<file path="src/rtl/mont_result_corrector_if.sv">
// Bus bundle for mont_result_corrector.
// Carries the start/flag/busy/done control handshake and the three memory
// ports (result-memory read, modulus-memory read, destination write).
//   slave  : the corrector itself (drives busy/done, read requests, writes)
//   master : the requester plus the memories (drives start, flag, read data)
interface mont_result_corrector_if #(
  parameter int RADIX      = 32,
  parameter int WIDTH_REAL = 14
);
  localparam int RES_DEPTH = (WIDTH_REAL + 1) / 2;
  localparam int RES_AW    = (RES_DEPTH > 1) ? $clog2(RES_DEPTH) : 1;
  localparam int OUT_AW    = (WIDTH_REAL > 1) ? $clog2(WIDTH_REAL) : 1;

  logic                   start;
  logic                   negative_res_need_correction;
  logic                   busy;
  logic                   done;
  logic                   mult_mem_res_rd_en;
  logic [RES_AW-1:0]      mult_mem_res_rd_addr;
  logic [2*RADIX-1:0]     mult_mem_res_dout;
  logic                   mem_p_rd_en;
  logic [OUT_AW-1:0]      mem_p_rd_addr;
  logic [RADIX-1:0]       mem_p_dout;
  logic                   out_wr_en;
  logic [OUT_AW-1:0]      out_wr_addr;
  logic [RADIX-1:0]       out_din;

  modport slave (
    input  start, negative_res_need_correction, mult_mem_res_dout, mem_p_dout,
    output busy, done, mult_mem_res_rd_en, mult_mem_res_rd_addr,
           mem_p_rd_en, mem_p_rd_addr, out_wr_en, out_wr_addr, out_din
  );

  modport master (
    output start, negative_res_need_correction, mult_mem_res_dout, mem_p_dout,
    input  busy, done, mult_mem_res_rd_en, mult_mem_res_rd_addr,
           mem_p_rd_en, mem_p_rd_addr, out_wr_en, out_wr_addr, out_din
  );
endinterface

</file>
<file path="src/rtl/mont_result_corrector.sv">
// Montgomery result corrector.
// Streams the multiplier result t (two words per memory entry) and, when the
// latched correction flag is set, the modulus p, and writes
// out = t + (corr ? p : 0) mod 2^(RADIX*WIDTH_REAL) one word per cycle,
// least significant word first.
// Ports:
//   clk  : rising-edge clock
//   rst  : synchronous active-high reset
//   bus  : mont_result_corrector_if.slave (start/flag/busy/done and the
//          result-read, modulus-read and destination-write memory ports)
module mont_result_corrector #(
  parameter int RADIX      = 32,
  parameter int WIDTH_REAL = 14
) (
  input  logic                    clk,
  input  logic                    rst,
  mont_result_corrector_if.slave  bus
);
  localparam int RES_DEPTH = (WIDTH_REAL + 1) / 2;
  localparam int RES_AW    = (RES_DEPTH > 1) ? $clog2(RES_DEPTH) : 1;
  localparam int OUT_AW    = (WIDTH_REAL > 1) ? $clog2(WIDTH_REAL) : 1;
  localparam logic [OUT_AW-1:0] LAST = OUT_AW'(WIDTH_REAL - 1);

  typedef enum logic [1:0] {IDLE, RUN, FLUSH, DONE} state_t;

  state_t            state, state_next;
  logic [OUT_AW-1:0] j;        // word index of the read being issued
  logic [OUT_AW-1:0] j_d;      // word index whose read data is arriving
  logic              val_d;    // read data for word j_d is valid this cycle
  logic              corr;
  logic              carry;
  logic              run;
  logic [RADIX-1:0]  t_word;
  logic [RADIX-1:0]  p_word;
  logic [RADIX:0]    sum;

  assign run = (state == RUN);

  always_ff @(posedge clk) begin
    if (rst) state <= IDLE;
    else     state <= state_next;
  end

  // FLUSH waits for the registered write of the last word to be on the port,
  // so DONE lands exactly one cycle after the final write.
  always_comb begin
    state_next = state;
    case (state)
      IDLE:    if (bus.start) state_next = RUN;
      RUN:     if (j == LAST) state_next = FLUSH;
      FLUSH:   if (bus.out_wr_en && bus.out_wr_addr == LAST) state_next = DONE;
      DONE:    state_next = IDLE;
      default: state_next = IDLE;
    endcase
  end

  // Even words sit in the upper half of an entry, odd words in the lower half.
  // For odd WIDTH_REAL the final j is even, so the lower half of the last
  // entry is never selected.
  assign t_word = j_d[0] ? bus.mult_mem_res_dout[RADIX-1:0]
                         : bus.mult_mem_res_dout[2*RADIX-1:RADIX];
  assign p_word = corr ? bus.mem_p_dout : '0;
  assign sum    = {1'b0, t_word} + {1'b0, p_word} + {{RADIX{1'b0}}, carry};

  always_ff @(posedge clk) begin
    if (rst) begin
      j               <= '0;
      j_d             <= '0;
      val_d           <= 1'b0;
      corr            <= 1'b0;
      carry           <= 1'b0;
      bus.out_wr_en   <= 1'b0;
      bus.out_wr_addr <= '0;
      bus.out_din     <= '0;
    end else begin
      val_d         <= run;
      j_d           <= j;
      bus.out_wr_en <= val_d;
      if (val_d) begin
        bus.out_wr_addr <= j_d;
        bus.out_din     <= sum[RADIX-1:0];
        carry           <= sum[RADIX];
      end
      if (state == IDLE && bus.start) begin
        j     <= '0;
        corr  <= bus.negative_res_need_correction;
        carry <= 1'b0;
      end else if (run && j != LAST) begin
        j <= j + 1'b1;
      end
    end
  end

  assign bus.busy                 = run || (state == FLUSH);
  assign bus.done                 = (state == DONE);
  assign bus.mult_mem_res_rd_en   = run;
  assign bus.mult_mem_res_rd_addr = run ? RES_AW'(j >> 1) : '0;
  assign bus.mem_p_rd_en          = run && corr;
  assign bus.mem_p_rd_addr        = (run && corr) ? j : '0;
endmodule

</file>
<file path="src/flat_wrapper.sv">
// flat-port wrapper written by rule: the top's interface ports become plain ports
module mont_result_corrector_flat 
#(
  parameter int RADIX      = 32,
  parameter int WIDTH_REAL = 14
)
  (clk, rst, bus_start, bus_negative_res_need_correction, bus_mult_mem_res_dout, bus_mem_p_dout, bus_busy, bus_done, bus_mult_mem_res_rd_en, bus_mult_mem_res_rd_addr, bus_mem_p_rd_en, bus_mem_p_rd_addr, bus_out_wr_en, bus_out_wr_addr, bus_out_din);
  mont_result_corrector_if #(.RADIX(RADIX), .WIDTH_REAL(WIDTH_REAL)) bus_i ();
  input  logic clk;
  input  logic rst;
  input wire logic [$bits(bus_i.start)-1:0] bus_start;
  input wire logic [$bits(bus_i.negative_res_need_correction)-1:0] bus_negative_res_need_correction;
  input wire logic [$bits(bus_i.mult_mem_res_dout)-1:0] bus_mult_mem_res_dout;
  input wire logic [$bits(bus_i.mem_p_dout)-1:0] bus_mem_p_dout;
  output wire logic [$bits(bus_i.busy)-1:0] bus_busy;
  output wire logic [$bits(bus_i.done)-1:0] bus_done;
  output wire logic [$bits(bus_i.mult_mem_res_rd_en)-1:0] bus_mult_mem_res_rd_en;
  output wire logic [$bits(bus_i.mult_mem_res_rd_addr)-1:0] bus_mult_mem_res_rd_addr;
  output wire logic [$bits(bus_i.mem_p_rd_en)-1:0] bus_mem_p_rd_en;
  output wire logic [$bits(bus_i.mem_p_rd_addr)-1:0] bus_mem_p_rd_addr;
  output wire logic [$bits(bus_i.out_wr_en)-1:0] bus_out_wr_en;
  output wire logic [$bits(bus_i.out_wr_addr)-1:0] bus_out_wr_addr;
  output wire logic [$bits(bus_i.out_din)-1:0] bus_out_din;
  assign bus_i.start = bus_start;
  assign bus_i.negative_res_need_correction = bus_negative_res_need_correction;
  assign bus_i.mult_mem_res_dout = bus_mult_mem_res_dout;
  assign bus_i.mem_p_dout = bus_mem_p_dout;
  assign bus_busy = bus_i.busy;
  assign bus_done = bus_i.done;
  assign bus_mult_mem_res_rd_en = bus_i.mult_mem_res_rd_en;
  assign bus_mult_mem_res_rd_addr = bus_i.mult_mem_res_rd_addr;
  assign bus_mem_p_rd_en = bus_i.mem_p_rd_en;
  assign bus_mem_p_rd_addr = bus_i.mem_p_rd_addr;
  assign bus_out_wr_en = bus_i.out_wr_en;
  assign bus_out_wr_addr = bus_i.out_wr_addr;
  assign bus_out_din = bus_i.out_din;
  mont_result_corrector #(.RADIX(RADIX), .WIDTH_REAL(WIDTH_REAL)) u_core (.clk(clk), .rst(rst), .bus(bus_i));
endmodule
</file>
<file path="config.mk">
export PLATFORM = asap7
export DESIGN_NAME = mont_result_corrector_flat
export DESIGN_NICKNAME = d
export VERILOG_FILES = /design/src/rtl/mont_result_corrector_if.sv /design/src/rtl/mont_result_corrector.sv /design/src/flat_wrapper.sv
export SDC_FILE = /design/constraint.sdc
export NUM_CORES = 1
export LEC_CHECK = 0
export ABC_AREA = 1
export BUFFER_PORTS_ARGS = -buffer_cell BUFx2_ASAP7_75t_R
export CAP_MARGIN = 20
export CORE_ASPECT_RATIO = 1.1
export CORE_MARGIN = 3
export CORE_UTILIZATION = 45
export CORNER = BC
export CTS_BUF_LIST = BUFx8_ASAP7_75t_R
export DETAILED_ROUTE_END_ITERATION = 6
export HOLD_SLACK_MARGIN = 2.0
export PLACE_DENSITY = 0.66
export SKIP_CTS_REPAIR_TIMING = 1
export SLEW_MARGIN = 25
export SYNTH_ARGS = -nofsm -noshare
export SYNTH_HDL_FRONTEND = slang
export SYNTH_SLANG_ARGS = --single-unit
</file>
<file path="constraint.sdc">
# times in ps, capacitances in fF
create_clock -name clk -period 1040 [get_ports clk]
set_clock_uncertainty 15 [all_clocks]
set_input_delay 104 -clock clk [delete_from_list [all_inputs] [get_ports clk]]
set_output_delay 104 -clock clk [all_outputs]
set_load 2 [all_outputs]
</file>
# After elaboration in Yosys (flattened, before gate mapping)
# Index checks and enable logic that the tools add are counted.
# classes
add_sub_neg	3
eq_ne	9
mux	8
reduce_logical	8
# op_table
op	count
$mux 32	2
$add 32x32->33	1
$add 33x1->33	1
$eq 4x4->1 const B	2
$pmux 2 s4	1
$mux 2	3
$add 4x1->4 const B	1
$eq 2x2->1 const B	2
$logic_and 1x1->1	4
$mux 4	1
$ne 2x2->1 const B	2
$ne 4x4->1 const B	1
$mux 3	1
$reduce_and 3->1	1
$eq 2x1->1 const B	1
$logic_not 2->1	1
$ne 2x1->1 const B	1
$reduce_or 2->1	1
$logic_or 1x1->1	1
# word_totals
register_bits	50
input_bits	100
output_inout_bits	48
word_cells	37

# Logic depth before layout (Yosys ltp)
# Gate-level depths: netlist (run 1).
# logic_depth
word_depth	4
mapped_depth	17
mapped_depth_nobuf	14

# Least setup slack after synthesis (run 1)
# OpenSTA, ideal clock, no wires.
# synth_path
path_kind	input to register
startpoint	input port bus_mult_mem_res_dout[32]
endpoint	register, netlist name u_core.bus.out_din[14]
arrival_ps	314.8
path_slack_ps	695.1
path_stages	13
n_path_buf	0
cell_sequence	AND2x2 -> AO21x1 -> FAx1 -> INVx1 -> FAx1 -> INVx1 -> NAND3x1 -> AOI21x1 -> AOI21x1 -> NOR2x2 -> NOR2x1 -> XOR2x2 -> OA21x2
# synth_via
elab_chain_len	3
# synth_lines
element	line_no	source
from (decl)	flat_wrapper.sv:13	input wire logic [$bits(bus_i.mult_mem_res_dout)-1:0] bus_mult_mem_res_dout;
$mux 32	mont_result_corrector.sv:60	assign t_word = j_d[0] ? bus.mult_mem_res_dout[RADIX-1:0]
$add 32x32->33	mont_result_corrector.sv:63	assign sum = {1'b0, t_word} + {1'b0, p_word} + {{RADIX{1'b0}}, carry};
$add 33x1->33	mont_result_corrector.sv:63	
# Every way passes these cells.
# A chain may end at the register's enable or synchronous reset.

# Worst setup path after layout (run 1)
# layout_path
startpoint	register u_core.corr
endpoint	register, netlist name u_core.bus.out_din[14]
# layout_via
elab_chain_len	3
# layout_lines
element	line_no	source
from (decl)	mont_result_corrector.sv:30	logic corr;
from (signal assigned)	mont_result_corrector.sv:86	corr <= bus.negative_res_need_correction;
$mux 32	mont_result_corrector.sv:62	assign p_word = corr ? bus.mem_p_dout : '0;
$add 32x32->33	mont_result_corrector.sv:63	
$add 33x1->33	mont_result_corrector.sv:63	
# Every way passes these cells.

==> results of run 1 <==
[cells in the mapped netlist (3+ instances only)]
| master | number | share of area (%) |
|---|---|---|
| INVx1 | 182 | 8.1 |
| NOR2x1 | 154 | 14 |
| OAI21x1 | 130 | 15 |
| NAND2x1 | 103 | 9.2 |
| AOI21x1 | 78 | 9.3 |
| DFFHQNx1 | 50 | 15 |
| AND2x2 | 42 | 3.7 |
| AO21x1 | 40 | 3.6 |
| NAND2x2 | 28 | 4.2 |
| OA21x2 | 27 | 2.8 |
| AND3x1 | 16 | 1.4 |
| NOR2x2 | 16 | 2.4 |
| XOR2x2 | 14 | 2.3 |
| BUFx2 | 13 | 0.97 |
| NAND3x1 | 9 | 1.5 |
| BUFx12f | 7 | 1.9 |
| BUFx6f | 5 | 0.74 |
| INVx2 | 5 | 0.30 |
| BUFx3 | 4 | 0.36 |
| OA211x2 | 3 | 0.36 |
| OR2x2 | 3 | 0.27 |
| OR4x1 | 3 | 0.31 |
| XOR2x1 | 3 | 0.53 |
[state kept, by name, summed over array words and instances (netlist names)]
name	count
u_core.bus.out_din	32
u_core.bus.out_wr_addr	4
u_core.bus.out_wr_en	1
u_core.carry	1
u_core.corr	1
u_core.j	4
u_core.j_d	4
u_core.state	2
u_core.val_d	1
[placed cells by master (no fill, tap or decap), drive strengths merged]
cell	netlist	routed
XNOR2	2	2
FA	2	2
OR5	1	1
NOR2	170	170
AND3	16	16
AND4	1	1
XOR2	17	17
AOI21	78	78
OR4	3	3
OR2	3	3
DFFHQN	50	50
MAJ	1	1
INV	189	191
NAND2	131	131
CKINVDC	0	1
OA211	3	3
OA21	27	27
NAND3	9	9
OAI21	130	130
AO21	40	40
AND2	44	44
BUF	31	154
[worst register-to-register path, stage delays in order (launching register included)]
cell      delay [ps]
DFFHQNx1         102
INVx8             46
AND2x2            42
FAx1              17
INVx1             17
FAx1              25
INVx1             13
NAND3x1           14
AOI21x1           19
AOI21x1           24
NOR2x2            16
NOR2x1            10
XOR2x2            24
OA21x2            15
[final cells by class]
| class | count | area share, % |
|---|---|---|
| clock inverters | 3 | 0.452 |
| clock buffers | 5 | 0.798 |
| inverters | 189 | 7.75 |
| multi-input cells | 678 | 64.8 |
| repair buffers | 149 | 9.93 |
| flip-flops and latches | 50 | 13.3 |
| well taps | 112 | 2.98 |
[through the flow]
step	total power, mW	std cells	hold WS [ps]
2_1_floorplan	0.193	948	19.5
3_3_place_gp	0.214	1178	20.3
3_5_place_dp	0.215	1178	20.6
4_1_cts	0.265	1186	20.9
5_1_grt	0.274	1186	21.8
6_report	0.264	1186	20.7
[where the power goes]
part / switching (mW) / internal (mW) / leakage (nW) / total [mW]
combinational: 0.0790 / 0.0505 / 59.7 / 0.130
clock: 0.0280 / 0.0240 / 0.985 / 0.0521
sequential: 0.00341 / 0.0788 / 8.19 / 0.0822
total: 0.110 / 0.153 / 68.9 / 0.264
[path summary, 6_finish.rpt]
kind	endpoint	from	cells after the start	slack [ps]
worst max-delay path	u_core.bus.out_din[14]$_SDFFE_PP0P_	u_core.corr$_SDFFE_PP0P_	13	630
worst min-delay path	u_core.bus.out_wr_addr[3]$_SDFFE_PP0P_	u_core.bus.out_wr_addr[3]$_SDFFE_PP0P_	1	21
worst min register to register	u_core.bus.out_wr_addr[3]$_SDFFE_PP0P_	u_core.bus.out_wr_addr[3]$_SDFFE_PP0P_	1	21
worst max register to register	u_core.bus.out_din[14]$_SDFFE_PP0P_	u_core.corr$_SDFFE_PP0P_	13	630
[per-layer routing]
metal | track usage [%] | share of wire [%] | routed length [um] | vias up
M1 | - | - | - | 3180
M2 | 14.6 | 41 | 971 | 3843
M3 | 11.5 | 42 | 978 | 283
M4 | 3.16 | 10 | 238 | 74
M5 | 2.77 | 6.8 | 159 | 2
M6 | 0 | 0 | 0 | 0
M7 | 0 | 0 | 0 | -
[logic make-up (layout without fill, tap and decap cells)]
| family | Yosys count | in the layout | synth area share, % |
|---|---|---|---|
| AO/OA/AOI/OAI | 278 | 278 | 31.4 |
| XOR/XNOR | 19 | 19 | 3.18 |
| adder cells (fa/ha/maj) | 3 | 3 | 0.549 |
| buffers and inverters | 220 | 346 | 12.8 |
| flip-flops | 50 | 50 | 14.8 |
| AND/OR/NAND/NOR | 378 | 378 | 37.2 |
==> impl_metrics.env, run 1 <==
export IMPL_start_kind="flip-flop"
export IMPL_clk_latency_ps=39
export IMPL_fin_nets=1175
export IMPL_fp_dieH_um=21.5
export IMPL_synth_area_per_cell_um2=0.104
export IMPL_htree_num_levels=2
export IMPL_core_um2=212
export IMPL_routed_via_density=6.22
export IMPL_io_buffers=147
export IMPL_crit_chain="INVx8 > AND2x2 > FAx1 > INVx1 > FAx1 > INVx1 > NAND3x1 > AOI21x1 > AOI21x1 > NOR2x2 > NOR2x1 > XOR2x2 > OA21x2"
export IMPL_routedWlPerCell_um=1.98
export IMPL_clock_sinks=50
export IMPL_synth_area_um2=98.2
export IMPL_syn2layout_area_growth_pct=11.7
export IMPL_drc=0
export IMPL_worstPathMaxFanout=41
export IMPL_cts_tree="done"
export IMPL_fin_ws_ps=630
export IMPL_ys_ff_latch=50
export IMPL_crit_family="flip-flops"
export IMPL_diodes=0
export IMPL_fin_crit_sh_pct=39.4
export IMPL_register_area_um2=14.6
export IMPL_period_minus_slack_ps=410
export IMPL_setup_viol=0
export IMPL_grt_total_usage_pct=6.51
export IMPL_dp_hpwl_mm=2.10
export IMPL_ys_types=32
export IMPL_slowest_delay_ps=102
export IMPL_root_buffer="BUFx8"
export IMPL_dieArea_um2=432
export IMPL_finalInstanceArea_um2=110
export IMPL_crit_slowest_cell="DFFHQNx1"
export IMPL_start_util_pct=46.3
export IMPL_ys_warn_count=1
export IMPL_syn_num_nets=1050
export IMPL_die_x_um=20.1
export IMPL_drt_pass1_iterations=4
export IMPL_crit_path_end_kind="flip-flop"
export IMPL_grt_max_degree=62
export IMPL_fmaxAchievable_mhz=2440
export IMPL_status="finished clean"
export IMPL_slew_viol_final=0
export IMPL_final_util_pct=51.6
export IMPL_gp_congestion=0.573
export IMPL_multi_input_area_um2=71.0
export IMPL_synthArstFlopShare_pct=0
export IMPL_cts_buffers=5
export IMPL_synthesis_instances=948
export IMPL_tns_ps=0
export IMPL_cts_clk_slew_worst_paths_ps=16
export IMPL_num_io_pins=148
export IMPL_grt_pass1_vias=6941
export IMPL_maxCapViolations=0
export IMPL_power_density_mw_per_mm2=2410
export IMPL_worst_slew_pin_slew_ps=176
export IMPL_path_class="reg -> reg"
export IMPL_critPathBufInv=3
export IMPL_required_ps=1056
export IMPL_relSlewSlack_pct=45.0
export IMPL_drtIter0Drc=117
export IMPL_vias=7382
export IMPL_max_vdd_ir_drop_uv=933
export IMPL_std_cell_rows=56
export IMPL_drive_gt1_share_pct=28.0
export IMPL_grt_overflow=0
export IMPL_rsz0062_at_grt="no"
export IMPL_ys_seq_area_share_pct=14.8
export IMPL_finalHoldViolations=0
export IMPL_routed_wl_mm=2.35
export IMPL_clk_path_buf_depth=2
export IMPL_p_leak_nw=68.9
export IMPL_post_dp_cell_area_um2=108
export IMPL_grt_pass1_wl_mm=3.62
export IMPL_ant_nets=0
export IMPL_synth_ff_type="DFFHQNx1"
export IMPL_pre_cts_ws_ps=627
export IMPL_n_fill_cell=1283
export IMPL_cp_arrival_ps=426
export IMPL_hold_class="reg -> reg"
No activity file was read; power rests on OpenSTA's default activity.
==> inputs of run 2 (changes only) <==
--- a/config.mk
+++ b/config.mk
@@ -15,7 +15,7 @@
 export CTS_BUF_LIST = BUFx8_ASAP7_75t_R
 export DETAILED_ROUTE_END_ITERATION = 6
 export HOLD_SLACK_MARGIN = 2.0
-export PLACE_DENSITY = 0.66
+export PLACE_DENSITY = 0.69
 export SKIP_CTS_REPAIR_TIMING = 1
 export SLEW_MARGIN = 25
 export SYNTH_ARGS = -nofsm -noshare
==> constraint.sdc (replaced) <==
# times in ps, capacitances in fF
create_clock -name clk -period 348 [get_ports clk]
set_clock_uncertainty 15 [all_clocks]
set_input_delay 34.8 -clock clk [delete_from_list [all_inputs] [get_ports clk]]
set_output_delay 34.8 -clock clk [all_outputs]
set_load 2 [all_outputs]
==> run 2 against run 1 <==
Core utilization rose by 0.49 points. Sequential power increased to 2.9 times the previous value. Non-clock buffer count grew 10. Final area rose by 0.94%. Setup slack got worse by 620 ps. Total power grew to 3.0 times the previous value. Count of clock-buffer cells in the layout did not move. Final cell count rose by 0.84%. Combinational power rose to 3.0 times the previous value. Wire length grew 2.0%. Critical path depth up 1. Largest power group unchanged.
==> impl_metrics.env, run 2 (synthesis gave the netlist of run 1 again) <==
export IMPL_status="finished clean"
export IMPL_max_vdd_ir_drop_uv=3410
export IMPL_crit_family="simple AND/OR/NAND/NOR gates"
export IMPL_slew_viol_final=0
export IMPL_grt_overflow=0
export IMPL_cts_clk_slew_worst_paths_ps=15
export IMPL_fp_dieH_um=21.5
export IMPL_n_fill_cell=1259
export IMPL_io_buffers=147
export IMPL_root_buffer="BUFx8"
export IMPL_clk_latency_ps=38
export IMPL_relSlewSlack_pct=50.9
export IMPL_syn2layout_area_growth_pct=12.7
export IMPL_num_io_pins=148
export IMPL_routedWlPerCell_um=2.00
export IMPL_drtIter0Drc=127
export IMPL_grt_total_usage_pct=6.68
export IMPL_hold_class="in -> reg"
export IMPL_cp_depth=14
export IMPL_clock_sinks=50
export IMPL_cts_tree="done"
export IMPL_gp_congestion=0.590
export IMPL_clk_path_buf_depth=2
export IMPL_fin_crit_sh_pct=98.1
export IMPL_largest_register="u_core.bus.out_din"
export IMPL_finalHoldViolations=0
export IMPL_layout_commonest_cell="INVx1"
export IMPL_std_cell_rows=56
export IMPL_largest_register_ff_count=32
export IMPL_power_density_mw_per_mm2=7150
export IMPL_grt_max_degree=46
export IMPL_ant_nets=0
export IMPL_fmaxAchievable_mhz=2930
export IMPL_crit_chain="BUFx3 > BUFx6f > AND2x2 > NOR2x1 > NAND2x1 > NAND2x2 > NOR2x2 > NAND2x1 > NOR2x1 > NAND2x1 > AOI21x1 > NOR2x1 > AOI21x1 > AOI21x1"
export IMPL_start_kind="flip-flop"
export IMPL_drive_gt1_share_pct=28.7
export IMPL_routedLengthm2_um=948
export IMPL_core_um2=212
export IMPL_holdPathStages=3
export IMPL_die_x_um=20.1
export IMPL_crit_slowest_cell="DFFHQNx2"
export IMPL_start_util_pct=46.3
export IMPL_tns_ps=0
export IMPL_drc=0
export IMPL_whs_ps=8.47
export IMPL_maxCapViolations=0
export IMPL_setup_viol=0
export IMPL_worst_slew_pin_slew_ps=157
export IMPL_m3WireLength_um=991
export IMPL_reg2reg_depth=14
export IMPL_grt_pass1_vias=7148
export IMPL_worstPathMaxFanout=45
export IMPL_dieArea_um2=432
export IMPL_final_cell_mix="182 x INVx1, 154 x NOR2x1, 149 x BUFx2"
export IMPL_fin_nets=1185
export IMPL_p_leak_nw=70.1
export IMPL_htree_num_levels=2
export IMPL_crit_path_end_kind="flip-flop"
export IMPL_wl_m4_um=319
export IMPL_grt_pass1_wl_mm=3.72
export IMPL_slowest_delay_ps=51
export IMPL_drt_pass1_iterations=4
export IMPL_multi_input_area_um2=71.0
export IMPL_cts_buffers=5
export IMPL_diodes=0
export IMPL_final_util_pct=52.1
export IMPL_routed_via_density=6.32
export IMPL_dp_hpwl_mm=2.14
export IMPL_register_area_um2=14.6
export IMPL_required_ps=362
export IMPL_rsz0062_at_grt="no"
export IMPL_critPathBufInv=2
export IMPL_cp_arrival_ps=355
export IMPL_path_class="reg -> reg"
export IMPL_period_minus_slack_ps=341
export IMPL_routed_wl_mm=2.40
export IMPL_vias=7554
[run 2: changes by cell type in the layout (fill, tap and decap cells not counted)]
cell          previous run  this run
INVx3                    0         1
BUFx3                    2         7
CKINVDCx5p33             1         0
INVx4                    2         1
CKINVDCx6p67             0         1
BUFx6f                   0         3
BUFx2                  147       149
[run 2: path summary, 6_finish.rpt]
check | end | start | slack [ps]
worst max-delay path | u_core.bus.out_din[27]$_SDFFE_PP0P_ | u_core.j_d[0]$_SDFF_PP0_ | 7
worst min-delay path | u_core.corr$_SDFFE_PP0P_ | bus_negative_res_need_correction | 8
worst max register to register | u_core.bus.out_din[27]$_SDFFE_PP0P_ | u_core.j_d[0]$_SDFF_PP0_ | 7
worst min register to register | u_core.bus.out_wr_addr[2]$_SDFFE_PP0P_ | u_core.bus.out_wr_addr[2]$_SDFFE_PP0P_ | 21
[run 2: final cells by class]
cell class	count	area share [%]
clock buffers	5	0.790
clock inverters	3	0.461
inverters	189	7.68
multi-input cells	678	64.2
flip-flops and latches	50	13.2
well taps	112	2.95
repair buffers	159	10.8
[run 2: tightest hold or removal path: stages]
cell,delay [ps]
BUFx2,10
BUFx2,13
OA21x2,16
[run 2: stage by stage]
step	setup slack (ps)	area (um^2)	std cells	total power, mW
6_report	6.66	111	1196	0.791
3_3_place_gp	30.6	109	1186	0.643
2_1_floorplan	5.99	98.2	948	0.576
3_5_place_dp	28.0	109	1186	0.645
5_1_grt	6.17	111	1196	0.820
4_1_cts	29.6	111	1194	0.795
[run 2: routing by layer]
| layer | vias up | GRT usage [%] | share of wire (%) |
|---|---|---|---|
| M1 | 3202 | - | - |
| M2 | 3937 | 14.9 | 40 |
| M3 | 337 | 11.7 | 41 |
| M4 | 76 | 3.67 | 13 |
| M5 | 2 | 2.53 | 5.6 |
| M6 | 0 | 0 | 0 |
| M7 | - | 0 | 0 |
[run 2: where the power goes]
part	total, mW	internal (mW)	switching (mW)
registers	0.242	0.236	0.00667
logic	0.394	0.152	0.242
clock network	0.155	0.0723	0.0829
total	0.791	0.460	0.331
